--- src/rtl/mathbox_pkg.sv ---
// ---------------------------------------------------------------------------
// mathbox_pkg
// Shared definitions for the Math Box microprogram sequencer: microword field
// positions, COND branch encodings and the sequencer FSM state type.
// No ports (package).
// ---------------------------------------------------------------------------
package mathbox_pkg;

    // Microword sequencing fields; every other bit is passed to the ALU as-is.
    localparam int BA_HI    = 23;
    localparam int BA_LO    = 16;
    localparam int HALT_BIT = 7;
    localparam int COND_HI  = 6;
    localparam int COND_LO  = 4;

    localparam int BA_W   = BA_HI - BA_LO + 1;
    localparam int COND_W = COND_HI - COND_LO + 1;
    localparam int LC_W   = 8;

    // COND encodings
    localparam logic [COND_W-1:0] COND_NEXT = 3'b000;  // PC+1
    localparam logic [COND_W-1:0] COND_JMP  = 3'b001;  // jump to BA
    localparam logic [COND_W-1:0] COND_JZ   = 3'b010;  // jump if zero
    localparam logic [COND_W-1:0] COND_JNZ  = 3'b011;  // jump if not zero
    localparam logic [COND_W-1:0] COND_JS   = 3'b100;  // jump if sign
    localparam logic [COND_W-1:0] COND_JC   = 3'b101;  // jump if carry
    localparam logic [COND_W-1:0] COND_LOOP = 3'b110;  // LC!=0: LC-1, jump
    localparam logic [COND_W-1:0] COND_LDLC = 3'b111;  // LC <= BA, PC+1

    typedef enum logic [1:0] {
        ST_IDLE  = 2'd0,
        ST_FETCH = 2'd1,
        ST_EXEC  = 2'd2
    } state_t;

endpackage

--- src/rtl/mbseq_next_addr.sv ---
// ---------------------------------------------------------------------------
// mbseq_next_addr
// Combinational next-PC / branch decision / loop-counter update for one
// microinstruction. The caller decides whether the result is committed
// (it is not on halting or watchdog-aborted words).
// Ports:
//   pc        in  current microprogram counter
//   lc        in  current loop counter
//   ba        in  BA field (branch address or loop count)
//   cond      in  COND field
//   alu_zero/alu_sign/alu_carry in  ALU status of previously issued word
//   next_pc   out address of the next microinstruction
//   next_lc   out loop counter after this microinstruction
// ---------------------------------------------------------------------------
module mbseq_next_addr
    import mathbox_pkg::*;
#(
    parameter int ADDR_W = 8
) (
    input  logic [ADDR_W-1:0] pc,
    input  logic [LC_W-1:0]   lc,
    input  logic [BA_W-1:0]   ba,
    input  logic [COND_W-1:0] cond,
    input  logic              alu_zero,
    input  logic              alu_sign,
    input  logic              alu_carry,
    output logic [ADDR_W-1:0] next_pc,
    output logic [LC_W-1:0]   next_lc
);

    logic              take;
    logic [ADDR_W-1:0] pc_inc;

    // Natural modulo arithmetic gives the FF -> 00 wrap.
    assign pc_inc = pc + ADDR_W'(1);

    always_comb begin
        take    = 1'b0;
        next_lc = lc;
        case (cond)
            COND_JMP:  take = 1'b1;
            COND_JZ:   take = alu_zero;
            COND_JNZ:  take = ~alu_zero;
            COND_JS:   take = alu_sign;
            COND_JC:   take = alu_carry;
            COND_LOOP: begin
                if (lc != '0) begin
                    take    = 1'b1;
                    next_lc = lc - LC_W'(1);
                end
            end
            COND_LDLC: next_lc = ba;
            default:   take = 1'b0;
        endcase
    end

    assign next_pc = take ? ADDR_W'(ba) : pc_inc;

endmodule

--- src/rtl/mathbox_sequencer.sv ---
// ---------------------------------------------------------------------------
// mathbox_sequencer
// Microprogram sequencer for the Math Box microcode ROM. On start it walks
// the ROM from start_addr, two cycles per microinstruction (FETCH, EXEC),
// issuing each microword to the ALU and following branch/loop/halt fields.
// Ports:
//   clk, rst_n            clock, asynchronous active-low reset
//   start, start_addr     CPU start pulse and entry address
//   rom_addr, rom_cs      ROM address / select (select high in FETCH only)
//   rom_dout              ROM data, valid the cycle after rom_addr
//   alu_zero/sign/carry   ALU status from the previously issued microword
//   uinstr, uinstr_valid  issued microword and its one-cycle strobe
//   busy                  run in progress
//   done                  one-cycle pulse on a halting microword
//   wdog_err              sticky watchdog abort flag, cleared by next start
// ---------------------------------------------------------------------------
module mathbox_sequencer
    import mathbox_pkg::*;
#(
    parameter int ADDR_W   = 8,
    parameter int WORD_W   = 24,
    parameter int WDOG_MAX = 1023
) (
    input  logic              clk,
    input  logic              rst_n,
    input  logic              start,
    input  logic [ADDR_W-1:0] start_addr,
    output logic [ADDR_W-1:0] rom_addr,
    output logic              rom_cs,
    input  logic [WORD_W-1:0] rom_dout,
    input  logic              alu_zero,
    input  logic              alu_sign,
    input  logic              alu_carry,
    output logic [WORD_W-1:0] uinstr,
    output logic              uinstr_valid,
    output logic              busy,
    output logic              done,
    output logic              wdog_err
);

    localparam int              SC_W     = $clog2(WDOG_MAX + 1);
    localparam logic [SC_W-1:0] WDOG_LIM = SC_W'(WDOG_MAX);

    state_t            state_q, state_d;
    logic [ADDR_W-1:0] pc_q, pc_d;
    logic [LC_W-1:0]   lc_q, lc_d;
    logic [SC_W-1:0]   step_q, step_d;
    logic [WORD_W-1:0] uinstr_q, uinstr_d;
    logic              wdog_q, wdog_d;

    logic [ADDR_W-1:0] next_pc;
    logic [LC_W-1:0]   next_lc;
    logic              halt;

    assign halt = rom_dout[HALT_BIT];

    mbseq_next_addr #(
        .ADDR_W (ADDR_W)
    ) u_next_addr (
        .pc        (pc_q),
        .lc        (lc_q),
        .ba        (rom_dout[BA_HI:BA_LO]),
        .cond      (rom_dout[COND_HI:COND_LO]),
        .alu_zero  (alu_zero),
        .alu_sign  (alu_sign),
        .alu_carry (alu_carry),
        .next_pc   (next_pc),
        .next_lc   (next_lc)
    );

    // State register
    always_ff @(posedge clk or negedge rst_n) begin
        if (!rst_n) begin
            state_q  <= ST_IDLE;
            pc_q     <= '0;
            lc_q     <= '0;
            step_q   <= '0;
            uinstr_q <= '0;
            wdog_q   <= 1'b0;
        end else begin
            state_q  <= state_d;
            pc_q     <= pc_d;
            lc_q     <= lc_d;
            step_q   <= step_d;
            uinstr_q <= uinstr_d;
            wdog_q   <= wdog_d;
        end
    end

    // Next-state logic
    always_comb begin
        state_d  = state_q;
        pc_d     = pc_q;
        lc_d     = lc_q;
        step_d   = step_q;
        uinstr_d = uinstr_q;
        wdog_d   = wdog_q;
        case (state_q)
            ST_IDLE: begin
                // LC is deliberately left alone so programs can share it.
                if (start) begin
                    pc_d    = start_addr;
                    step_d  = '0;
                    wdog_d  = 1'b0;
                    state_d = ST_FETCH;
                end
            end
            ST_FETCH: state_d = ST_EXEC;
            ST_EXEC: begin
                uinstr_d = rom_dout;
                // Halt outranks the watchdog so a program ending exactly on
                // the limit still completes normally.
                if (halt) begin
                    state_d = ST_IDLE;
                end else if (step_q == WDOG_LIM) begin
                    wdog_d  = 1'b1;
                    state_d = ST_IDLE;
                end else begin
                    pc_d    = next_pc;
                    lc_d    = next_lc;
                    step_d  = step_q + SC_W'(1);
                    state_d = ST_FETCH;
                end
            end
            default: state_d = ST_IDLE;
        endcase
    end

    // Outputs: the issued word is presented straight from the ROM during
    // EXEC and held from uinstr_q afterwards.
    always_comb begin
        rom_addr     = pc_q;
        rom_cs       = (state_q == ST_FETCH);
        uinstr_valid = (state_q == ST_EXEC);
        uinstr       = (state_q == ST_EXEC) ? rom_dout : uinstr_q;
        busy         = (state_q != ST_IDLE);
        done         = (state_q == ST_EXEC) && halt;
        wdog_err     = wdog_q;
    end

endmodule

--- config.mk ---
export PLATFORM = asap7
export DESIGN_NAME = mathbox_sequencer
export DESIGN_NICKNAME = d
export VERILOG_FILES = /design/src/rtl/mathbox_pkg.sv /design/src/rtl/mbseq_next_addr.sv /design/src/rtl/mathbox_sequencer.sv
export SDC_FILE = /design/constraint.sdc
export NUM_CORES = 1
export LEC_CHECK = 0
export BUFFER_PORTS_ARGS = -buffer_cell BUFx2_ASAP7_75t_R
export CAP_MARGIN = 10
export CELL_PAD_IN_SITES_DETAIL_PLACEMENT = 1
export CELL_PAD_IN_SITES_GLOBAL_PLACEMENT = 1
export CORE_UTILIZATION = 36
export CORNER = TC
export CTS_BUF_LIST = BUFx4_ASAP7_75t_R
export CTS_CLUSTER_SIZE = 16
export DETAILED_ROUTE_END_ITERATION = 8
export PLACE_DENSITY_LB_ADDON = 0.05
export SETUP_SLACK_MARGIN = 30.0
export SLEW_MARGIN = 25
export SYNTH_ARGS = -nofsm -noshare
export SYNTH_HDL_FRONTEND = slang
export SYNTH_SLANG_ARGS = --single-unit
--- constraint.sdc ---
# times in ps, capacitances in fF
create_clock -name clk -period 307 [get_ports clk]
set_input_delay 30.7 -clock clk [delete_from_list [all_inputs] [get_ports clk]]
set_output_delay 30.7 -clock clk [all_outputs]
set_load 3 [all_outputs]
Yosys cells after proc, flatten, opt, wreduce, memory -nomap -nowiden
Index checks and enable logic that the tools add are counted.
{ "totals": {"ff_bits": 53, "in_bits": 38, "word_cells": 58} }
{ "op_classes": {"add_sub_neg": 3, "eq_ne": 15, "mux": 22, "bitwise_logic": 3, "n_reduce_logical": 9} }
{ "ops": {"columns": ["operator", "count"], "rows": [
  ["two-way mux 8 bit", 5],
  ["case mux 8 bit (2 select lines)", 2],
  ["two-way mux 10 bit", 3],
  ["two-way mux 24 bit", 1],
  ["case mux 10 bit (2 select lines)", 1],
  ["equality test 3 bit (second input constant)", 4],
  ["adder 10 x 1 -> 10 bit (second input constant)", 1],
  ["equality test 10 bit (second input constant)", 1],
  ["adder 8 x 1 -> 8 bit (second input constant)", 1],
  ["AND reduction 4 bit", 2],
  ["nonzero test 8 bit", 1],
  ["subtractor 8 x 1 -> 8 bit (second input constant)", 1],
  ["equality test 3 x 2 -> 1 bit (second input constant)", 2],
  ["two-way mux 1 bit", 6],
  ["!= test 2 bit (second input constant)", 3],
  ["case mux 1 bit (6 select lines)", 1],
  ["case mux 2 bit (3 select lines)", 1],
  ["nonzero test 2 bit", 3],
  ["AND reduction 5 bit", 1],
  ["!= test 2 x 1 -> 1 bit (second input constant)", 2],
  ["equality test 3 x 1 -> 1 bit (second input constant)", 1],
  ["NOT 1 bit", 3],
  ["equality test 2 x 1 -> 1 bit (second input constant)", 1],
  ["equality test 2 bit (second input constant)", 1],
  ["other kinds (4)", 4]
]} }

Logic depth before layout (Yosys ltp)
Gate-level depths: netlist (run 1).
{ "depth": {"word_depth": 7, "ltp_mapped": 8} }

Hierarchy
Synthesis (run 1) repeated with hierarchy kept, for this count alone.
{ "hier_totals": {"hier_cells": 333, "hier_area_um2": 46.117} }
{ "by_module_without_submodules": {"columns": ["module", "instances", "cells_per_inst", "area_per_inst_um2"], "rows": [
  ["mathbox_sequencer", 1, 253, 38.039],
  ["mbseq_next_addr", 1, 80, 8.077]
]} }

Worst setup path before layout (run 1)
No wires, ideal clock.
{ "synth_path": {"kind": "reg2reg", "startpoint": "register step_q[3]", "endpoint": "register lc_q[1]", "setup_time_ps": 18.8, "arrival_time_ps": 308.2, "required_ps": 288.2, "slack_ps": -20.0, "path_stages_with_launch": 8, "n_path_buf": 1, "cell_sequence": "DFFASRHQNx1 > OR5x1 > OR3x1 > OAI21x1 > AOI211x1 > BUFx6f > OAI21x1 > AO22x2"} }
{ "synth_between": {"elab_chain_cells": 3} }
{ "synth_lines": {"columns": ["item", "line_no", "rtl"], "rows": [
  ["start: declaration", "mathbox_sequencer.sv:47", "logic [SC_W-1:0] step_q, step_d;"],
  ["start signal: assignment", "mathbox_sequencer.sv:84", "step_q <= step_d;"],
  ["equality test 10 bit", "mathbox_sequencer.sv:115", "end else if (step_q == WDOG_LIM) begin"],
  ["NOT 1 bit (no line)", null, null],
  ["AND reduction 5 bit (no line)", null, null],
  ["end signal: assignment", "mathbox_sequencer.sv:83", "lc_q <= lc_d;"],
  ["end: declaration", "mathbox_sequencer.sv:46", "logic [LC_W-1:0] lc_q, lc_d;"]
]} }
Every way passes these cells.
A chain may end at the register's enable or synchronous reset.

Final worst setup path (run 1)
{ "layout_path": {"startpoint": "register state_q[1]", "endpoint": "output uinstr[16]"} }
{ "layout_between": {"elab_chain_cells": 2} }
{ "layout_lines": {"columns": ["item", "line_no", "rtl"], "rows": [
  ["start: declaration", "mathbox_sequencer.sv:44", "state_t state_q, state_d;"],
  ["start signal: assignment", "mathbox_sequencer.sv:81", "state_q <= state_d;"],
  ["equality test 2 bit", "mathbox_sequencer.sv:135", "uinstr = (state_q == ST_EXEC) ? rom_dout : uinstr_q;"],
  ["two-way mux 24 bit", null, null],
  ["end: declaration", "mathbox_sequencer.sv:34", "output logic [WORD_W-1:0] uinstr,"]
]} }
Every way passes these cells.

==> results of run 1 <==
[per-layer routing]
layer	vias to the layer above	share of wire	track usage
M4	59	0.062	0.0211
M3	159	0.50	0.165
M5	0	0.054	0.0358
M6	0	0	0
M1	1289	-	-
M2	1898	0.39	0.179
M7	-	0	0
[synth_stat cells (all sizes together)]
library cell	n	area (sq um)
OA21	22	2.25
AOI22	1	0.146
NOR2	10	0.875
OR2	3	0.262
INV	26	1.17
OA33	1	0.146
OR3	9	0.787
BUF	12	0.977
AO22	10	1.37
XOR2	3	0.496
AND3	15	1.31
NAND2	25	2.19
OR4	4	0.423
TIEHI	1	0.0437
OR5	3	0.379
AO32	1	0.117
AO21	28	2.45
AO222	1	0.175
AOI21	3	0.350
DFFASRHQN	53	20.1
AO221	2	0.292
AND2	7	0.612
AOI211	2	0.350
AND4	3	0.306
XNOR2	3	0.481
AND5	2	0.408
OA211	4	0.467
OAI21	10	1.17
[state kept, by name (all words and copies together), names as in the netlist]
signal and cells:
uinstr_q 24, step_q 10, lc_q 8, rom_addr 8, state_q 2, wdog_err 1
[metrics by stage]
| step | setup WS, ps | TNS (ps) | util |
|---|---|---|---|
| final | -4.67 | -61.6 | 0.563 |
| after global routing | -14.5 | -287 | 0.563 |
| after CTS | -0.614 | -0.695 | 0.544 |
| after detailed placement | 6.30 | 0 | 0.474 |
| after global placement | 11.0 | 0 | 0.474 |
| after floorplan | -19.4 | -111 | - |
[worst max-delay path, delay by kind of cell (launching register included)]
kind / cells / cell delay [ps]
buf+inv: 5 / 98
simple gates: 2 / 22
compound gates: 1 / 26
flops: 1 / 70
[worst min path at each step]
stage                     slack, ps     endpoint
after floorplan                  10      lc_q[0]
after global placement           56  uinstr_q[7]
after detailed placement         57  uinstr_q[7]
after CTS                       0.6  uinstr_q[5]
after global routing           0.06  rom_addr[0]
final                             3  uinstr_q[5]
[power by group through the flow]
stage	combinational (mW)	clock [mW]	sequential, mW
after floorplan	0.383	0	0.355
after global placement	0.543	0	0.351
after detailed placement	0.546	0	0.352
after CTS	0.703	0.104	0.349
after global routing	0.766	0.109	0.356
final	0.734	0.101	0.351
[cell families after synthesis]
| group | after synthesis | share of synthesized area |
|---|---|---|
| compound gates | 85 | 0.231 |
| simple gates | 81 | 0.188 |
| buf+inv | 38 | 0.0535 |
| flops | 53 | 0.501 |
| other cells | 1 | 0.00109 |
| xor+xnor | 6 | 0.0244 |
[timing repair]
action	4_1_cts	5_1_grt
hold buffers	22	6
endpoints found under the hold margin	23	20
cloned	9	0
setup buffers	20	9
endpoints found under the setup margin	48	49
gates resized for setup	68	12
pin swaps	15	6
[layout make-up]
| type | count | area (sq um) | share of cell area |
|---|---|---|---|
| clock inverters | 3 | 0.219 | 0.00361 |
| tie cells | 53 | 2.32 | 0.0383 |
| multi-input cells | 174 | 18.9 | 0.312 |
| well taps | 76 | 2.22 | 0.0366 |
| clock buffers | 5 | 0.510 | 0.00843 |
| repair inverters | 1 | 0.0583 | 0.000963 |
| inverters | 26 | 1.27 | 0.0209 |
| repair buffers | 159 | 15.0 | 0.248 |
| flip-flops and latches | 53 | 20.1 | 0.332 |
==> summary.txt, run 1 <==
Final layout
  • Most frequent cells in the layout: BUFx2, DFFASRHQNx1, TIEHIx1, BUFx3, AO21x1
  • # fillers: 783
  • Antenna cells: 0
  • Cell Count, Final, Fillers Out: 550
  • Area grow syn2layout: 51.1%
  • Final nets: slightly above 500
  • Finished layout cell area: 60.6 sq um
  • Commonest non-fill, non-tap cell in the layout: BUFx2
  • Share of cells above drive strength 1: 0.508

CTS
  • CTS max path bufs: 2
  • Htree depth: 2
  • Clock tree root buffer cell: BUFx4
  • Clock Latency Late Sink: ~60 ps
  • TritonCTS clock tree: done
  • Num CTS Buffers: 5
  • Clock slew seen by the registers of the worst setup and hold paths: between 30 and 40 ps
  • Clock sink count: 53

Hold path
  • Worst hold path class: primary input to flip-flop
  • Hold Path Origin: rom_dout[5]
  • Cells on Worst Hold Path: 2

Timing
  • Setup repair after global routing missed its margin: true
  • Smallest setup slack after layout: -4.67 ps
  • Final slew viol count: 0
  • Final Hold Slack: 2.51 ps
  • Final worst-path cycle share: 1.02
  • Minimum clock period: 312 ps
  • Final Hold Fails: 0
  • Clock Skew: about 5.2 ps
  • Fmax: 3210 MHz
  • Relative slew margins: 0.671
  • # setup viols final: 20
  • Slew @ Worst Pin: ~110 ps

Floorplanning
  • Die area: 158 sq um
  • CORE AREA: between 100 and 150 sq um
  • Initial Utilization: 0.373
  • Die Span X: approximately 13 microns
  • IO Pins: 75
  • Row Count: 38
  • Vert. Die Dim: around 13 microns

Worst setup path
  • CP max stage delay: 70 ps
  • Setup CP Type: flip-flop to output port
  • Crit. End Element: output port
  • R2R Setup Slk: -4 ps
  • CP Launch Type: flip-flop
  • Worst-path maximum fanout: 5
  • CP dominant cell by count: BUFx6f
  • Worst setup startpoint: state_q[1]
  • Reg2reg start: state_q[1]
  • Crit path to: uinstr[16]
  • Critical path arrival: 281 ps
  • Reg2Reg Depth: 8
  • Crit-path cells: INVx2 > BUFx6f > NAND2x2 > BUFx6f > BUFx12f > NAND2x2 > OA21x2 > BUFx6f
  • Crit-path slowest cell: DFFASRHQNx1
  • CP required: between 200 and 300 ps
  • Worst r2r dst: step_q[6]

Synth
  • Number of distinct library cells after synthesis: 36
  • Synth Warn #: 1
  • Mapped Avg Cell Area: 0.152 sq um
  • Flops & latches, synth: 53
  • Post-Synthesis Cell Area: 40.1 sq um
  • Synth Instances: ~260
  • Register area share after synthesis: 0.501

Global route
  • Number of global-route vias before repair: 3375
  • Largest net degree at the start of global routing: 54
  • GRT overflow: 0
  • All-Layer GR Usage: 0.0820
  • First-pass GRT wire length: 1.68 mm

Placement
  • Port buffer count: 74
  • DP Area: 50.9 sq um
  • DPL Wire Length: 706 microns
  • Gp weighted congestion: 0.551
  • Placed cells: 474

Pwr
  • Logic pwr share: 0.619
  • Clock share of power: 0.085
  • Reg power frac: 0.296
  • Power density over the cells: 19600 nW/um^2
  • Sw Ratio: 0.386
  • Worst vdd ir: 8640 uV
  • Leak: 50.0 nW
  • Pwr Total: 1.19 mW
  • Cell-internal power: 0.729 mW
  • Switching power total: 0.458 mW

Route
  • First-pass DRT Iterations: 3
  • Via Count: 3405
  • Drt total wl: 1.07 mm
  • DRC viols: 0
  • 1st-iter DRT viols: 80
  • Final ANT Viol Nets: 0
  • Routed length on M4: 66 microns
  • Vias per inst: 6.19
  • Wire per inst: 1.94 microns
  • M3 WL: 530 microns
  • Wl on M2: a little over 400 microns

Flow run
  • Max capacitance violation total: 0

Run status
  • Violated checks: setup timing
  • Outcome: finished with violations
Note: power is estimated with default switching activity, not from simulation.
==> run 2: changes to the inputs <==
Settings changed: TNS_END_PERCENT from default to 30.
==> summary.txt, run 2 (same netlist as run 1, synthesis figures left out) <==
Run status
  • Outcome: finished with violations
  • Violated checks: setup timing

Floorplanning
  • Row Count: 38
  • Die Span X: 12.6 microns
  • IO Pins: between 70 and 80
  • Die area: 158 sq um
  • CORE AREA: 107 sq um
  • Vert. Die Dim: between 10 and 15 microns
  • Initial Utilization: 0.373

Placement
  • DP Area: between 50 and 60 sq um
  • Port buffer count: between 70 and 80
  • DPL Wire Length: 750 microns
  • Gp weighted congestion: 0.558

Worst setup path
  • Worst r2r dst: lc_q[1]
  • CP required: 276 ps
  • Worst-path maximum fanout: 5
  • Reg2reg start: step_q[3]
  • R2R Setup Slk: around 7 ps
  • CP Launch Type: flip-flop
  • Crit. End Element: output port
  • Reg2Reg Depth: 7
  • Critical path arrival: 280 ps
  • Setup CP Type: flip-flop to output port

Final layout
  • Most flops, register: uinstr_q
  • Final nets: 490
  • Commonest non-fill, non-tap cell in the layout: BUFx2
  • Max reg flops: 24
  • Top flop regs: uinstr_q x24, step_q x10
  • Share of cells above drive strength 1: 0.479
  • Antenna cells: 0
  • Area grow syn2layout: 45.7%
  • Finished layout cell area: roughly 58 sq um
  • Reg area: 20.1 sq um
  • Most frequent cells in the layout: BUFx2, DFFASRHQNx1, TIEHIx1, BUFx3, AO21x1
  • # fillers: 773
  • Final Core Density: 0.543
  • Footprint of the multi-input gates: 18.6 sq um

CTS
  • CTS max path bufs: 2
  • Clock slew seen by the registers of the worst setup and hold paths: 31 ps
  • Num CTS Buffers: 5
  • Clock Latency Late Sink: 61 ps
  • Htree depth: 2
  • Clock tree root buffer cell: BUFx4
  • TritonCTS clock tree: done
  • Clock sink count: 53

Route
  • Final ANT Viol Nets: 0
  • Drt total wl: 1.11 mm
  • Routed length on M4: around 80 microns
  • First-pass DRT Iterations: 4
  • Wl on M2: 422 microns
  • DRC viols: 0
  • Wire per inst: around 2.1 microns
  • M3 WL: 551 microns
  • Vias per inst: around 6.4
  • 1st-iter DRT viols: 52
  • Via Count: 3378

Timing
  • Clock Skew: roughly 4.2 ps
  • Smallest setup slack after layout: -3.76 ps
  • Final slew viol count: 0
  • # setup viols final: 13
  • Relative slew margins: 0.478
  • Final worst-path cycle share: 1.01
  • Minimum clock period: 311 ps
  • Final Hold Fails: 0
  • Slew @ Worst Pin: 167 ps
  • Setup repair after global routing missed its margin: true
  • Fmax: approximately 3200 MHz

Pwr
  • Switching power total: roughly 0.47 mW
  • Logic pwr share: 0.623
  • Leak: 45.8 nW
  • Clock share of power: 0.087
  • Pwr Total: between 1 and 1.5 mW
  • Reg power frac: 0.290
  • Worst vdd ir: 7360 uV
  • Sw Ratio: 0.386
  • Power density over the cells: 20700 nW/um^2
  • Cell-internal power: between 0.7 and 0.8 mW

Hold path
  • Worst hold endpoint: uinstr_q[20]
  • Cells on Worst Hold Path: 2
  • Hold Path Origin: rom_dout[20]
  • Worst hold path class: primary input to flip-flop

Global route
  • First-pass GRT wire length: between 1.5 and 2 mm
  • Largest net degree at the start of global routing: 49
  • All-Layer GR Usage: 0.0867
  • GRT overflow: 0
  • Number of global-route vias before repair: between 3k and 4k

Flow run
  • Max capacitance violation total: 0
run 2: how the worst max path moves through the flow:
stage,slack [ps],start,to,depth (start not counted)
floorplan,-20,step_q[3],lc_q[1],7
global placement,12,step_q[7],step_q[8],7
detailed placement,2,step_q[7],step_q[8],7
CTS,-8,state_q[1],uinstr[0],7
global route,-14,state_q[1],uinstr[4],8
finish,-4,state_q[1],uinstr[4],8
run 2: repair_timing:
item,CTS,global route
pin swaps,26,18
gates cloned,6,0
hold buffers,17,2
endpoints found under the setup margin,47,47
setup buffers,11,7
resized for setup,74,16
hold endpoints to repair,20,2
run 2: layout make-up:
type / instances / share of cell area
Tie cell: 53 / 0.0397
Timing Repair Buffer: 140 / 0.224
Inverter: 26 / 0.0222
Tap cell: 76 / 0.0379
Multi-Input combinational cell: 172 / 0.318
Clock buffer: 5 / 0.00874
Sequential cell: 53 / 0.344
Timing Repair inverter: 1 / 0.000999
Clock inverter: 3 / 0.00449
run 2: stage by stage:
stage               instances  hold WS [ps]  setup WS, ps  setup TNS [ps]
floorplan                 316          9.54         -19.7            -114
global placement          478          28.5          12.3               0
detailed placement        478          28.6          2.06               0
CTS                       520         0.184         -8.30            -148
global route              529        0.0518         -14.3            -278
finish                    529          1.69         -3.76           -28.6
run 2: power groups by stage:
stage / combinational (mW) / sequential, mW / clock (mW)
finish: 0.752 / 0.350 / 0.106
global route: 0.785 / 0.356 / 0.113
CTS: 0.708 / 0.345 / 0.107
detailed placement: 0.549 / 0.350 / 0
global placement: 0.544 / 0.350 / 0
floorplan: 0.379 / 0.354 / 0
run 2: layer usage:
layer  vias to the layer above  share of wire  GRT usage
M2                        1897           0.38      0.193
M5                           0          0.051     0.0335
M1                        1242              -          -
M6                           0              0          0
M4                          53          0.072     0.0218
M3                         186           0.50      0.176
M7                           -              0          0
run 2: worst max-delay path: stages (launching register included):
cell and delay [ps]:
DFFASRHQNx1 66, INVx1 17, BUFx3 22, NAND2x2 12
BUFx6f 24, BUFx6f 21, NAND2x1 11, OA21x2 26
BUFx6f 18
==> run 3: changes to the inputs <==
Settings changed: CORE_MARGIN from default to 0.5, SYNTH_HIERARCHICAL from default to 1, SYNTH_MINIMUM_KEEP_SIZE from default to 0.
==> summary.txt, run 3 <==
Run status
  • Outcome: finished with violations
  • Violated checks: setup timing

Route
  • 1st-iter DRT viols: 62
  • Routed length on M4: about 75 microns
  • First-pass DRT Iterations: 4
  • Max Used Layer: M5
  • Drt total wl: 1.16 mm
  • Via Count: 3930
  • DRC viols: 0
  • Wire per inst: 1.94 microns
  • Wl on M2: 498 microns
  • Final ANT Viol Nets: 0
  • M3 WL: 555 microns
  • Vias per inst: 6.56

Worst setup path
  • CP Launch Type: flip-flop
  • Crit. End Element: flip-flop
  • Critical path arrival: roughly 370 ps
  • CP required: 351 ps
  • Setup CP Type: flip-flop to flip-flop
  • Crit-path slowest cell: DFFASRHQNx1
  • Crit-path cells: INVx2 > OR4x2 > OR4x1 > OAI21x1 > BUFx6f > AND3x1 > AO21x2 > OR3x1 > AO221x1 > OA21x2
  • CP max stage delay: approximately 62 ps
  • Worst-path maximum fanout: 8

Synth
  • Top-count cell post-synth: DFFASRHQNx1
  • FFs w/ async S/R, synth: 1.00
  • Top cells by area, synth: DFFASRHQNx1, OA21x2, AO21x1
  • Flops & latches, synth: 53
  • Post-Synthesis Cell Area: 46.1 sq um
  • Synth Instances: 333
  • Synth Warn #: 33
  • Mapped Avg Cell Area: 0.138 sq um
  • Top_reg_cell synth: DFFASRHQNx1
  • Register area share after synthesis: 0.436
  • Yosys top cell area share: 0.436
  • Number of distinct library cells after synthesis: 38
  • Yosys top cell by area: DFFASRHQNx1
  • Commonest cells post-synth: DFFASRHQNx1, INVx1, AO21x1

CTS
  • Clock sink count: 53
  • Clock slew seen by the registers of the worst setup and hold paths: 27 ps
  • Htree depth: 2
  • Num CTS Buffers: 5
  • TritonCTS clock tree: done
  • Clock Latency Late Sink: 60 ps
  • Clock tree root buffer cell: BUFx4
  • CTS max path bufs: 2

Placement
  • Port buffer count: 74
  • DPL Wire Length: 788 microns
  • Gp weighted congestion: 0.533

Floorplanning
  • Die Span X: 12.3 microns
  • Initial Utilization: 0.371
  • Vert. Die Dim: 12.3 microns
  • CORE AREA: about 120 sq um
  • IO Pins: 75
  • Die area: between 150 and 200 sq um
  • Row Count: 41

Hold path
  • Worst hold path class: primary input to flip-flop

Final layout
  • Most frequent cells in the layout: BUFx2, DFFASRHQNx1, TIEHIx1, BUFx3, BUFx6f
  • Reg area: 20.1 sq um
  • Antenna cells: 0
  • Share of cells above drive strength 1: 0.472
  • Footprint of the multi-input gates: 23.7 sq um
  • Most flops, register: uinstr_q
  • Top flop regs: uinstr_q x24, step_q x10
  • Max reg flops: 24
  • Area grow syn2layout: 42.0%
  • # fillers: 887
  • Commonest non-fill, non-tap cell in the layout: BUFx2
  • Final nets: 555

Timing
  • Smallest setup slack after layout: -22.7 ps
  • # setup viols final: 10
  • Clock Skew: ~4.6 ps
  • Minimum clock period: 330 ps
  • Final worst-path cycle share: 1.07
  • Final Hold Slack: about 2.7 ps
  • Slew @ Worst Pin: 218 ps
  • Relative slew margins: 0.320
  • Final slew viol count: 0
  • Setup repair after global routing missed its margin: true
  • Final Hold Fails: 0
  • Fmax: around 3000 MHz

Global route
  • GRT overflow: 0
  • Largest net degree at the start of global routing: 54
  • First-pass GRT wire length: roughly 1.8 mm
  • Number of global-route vias before repair: 3783
  • All-Layer GR Usage: 0.0960

Pwr
  • Leak: between 50 and 60 nW
  • Power density over the cells: between 20000 and 25000 nW/um^2
  • Worst vdd ir: 11300 uV
  • Pwr Total: 1.49 mW

Flow run
  • Max capacitance violation total: 0
## run 3: metal layers
layer / vias up / track usage
M7: - / 0
M4: 52 / 0.0228
M6: 0 / 0
M3: 199 / 0.191
M2: 2204 / 0.234
M1: 1475 / -
M5: 0 / 0.0237
## run 3: worst max-delay path, delay by kind of cell (launching register included)
kind	cells	cell delay, ps
and+or+nand+nor	4	127
AOI/OAI and AO/OA	4	88
DFF	1	62
buffers and inverters	2	37
## run 3: cell type report
| cell class | count | share of cell area |
|---|---|---|
| inverter | 40 | 0.0287 |
| tie | 53 | 0.0354 |
| clock inverter | 1 | 0.000891 |
| timing repair buffer | 145 | 0.220 |
| sequential | 53 | 0.307 |
| multi-input combinational | 219 | 0.362 |
| clock buffer | 6 | 0.00935 |
| tap | 82 | 0.0365 |
## run 3: power by group
group / total, mW / leakage (nW) / switching [mW] / internal (mW)
logic: 1.04 / 42.5 / 0.471 / 0.568
registers: 0.346 / 9.08 / 0.0436 / 0.303
clock network: 0.0996 / 0.767 / 0.0632 / 0.0364
## run 3: per-stage QoR
stage / util / instances / area, sq um / setup TNS [ps] / setup slack (ps)
floorplan: - / 385 / 48.4 / -221 / -28.0
global placement: 0.462 / 552 / 57.4 / -99.1 / -13.1
detailed placement: 0.462 / 552 / 57.4 / -143 / -19.9
CTS: 0.521 / 595 / 64.7 / -160 / -22.2
global route: 0.527 / 599 / 65.5 / -374 / -34.9
finish: 0.527 / 599 / 65.5 / -174 / -22.7
## run 3: what timing repair did
action                                  in CTS  in global routing
endpoints found under the setup margin      43                 47
setup buffers                               10                  3
pin swaps                                   11                  8
hold buffers                                19                  1
endpoints found under the hold margin       19                  3
cloned                                       7                  0
resized for setup                           93                 13
## run 3: cell families after synthesis
| logic type | after synthesis | synth area share |
|---|---|---|
| XOR/XNOR | 8 | 0.0278 |
| buffers and inverters | 60 | 0.0743 |
| flip-flops | 53 | 0.436 |
| AND/OR/NAND/NOR | 104 | 0.206 |
| AO/OA/AOI/OAI | 107 | 0.255 |
| other | 1 | 0.000948 |
## run 3: path summary, 6_finish.rpt
check | from | end | slack, ps | cells after the start
min in group asynchronous | rst_n | uinstr_q[3] | 7 | 3
worst max-delay path | lc_q[1] | rom_addr[1] | -23 | 10
worst min register to register | uinstr_q[7] | uinstr_q[7] | 55 | 1
worst max register to register | lc_q[1] | rom_addr[1] | -23 | 10
max in group asynchronous | rst_n | lc_q[0] | 228 | 3
worst min-delay path | rom_dout[5] | uinstr_q[5] | 3 | 2
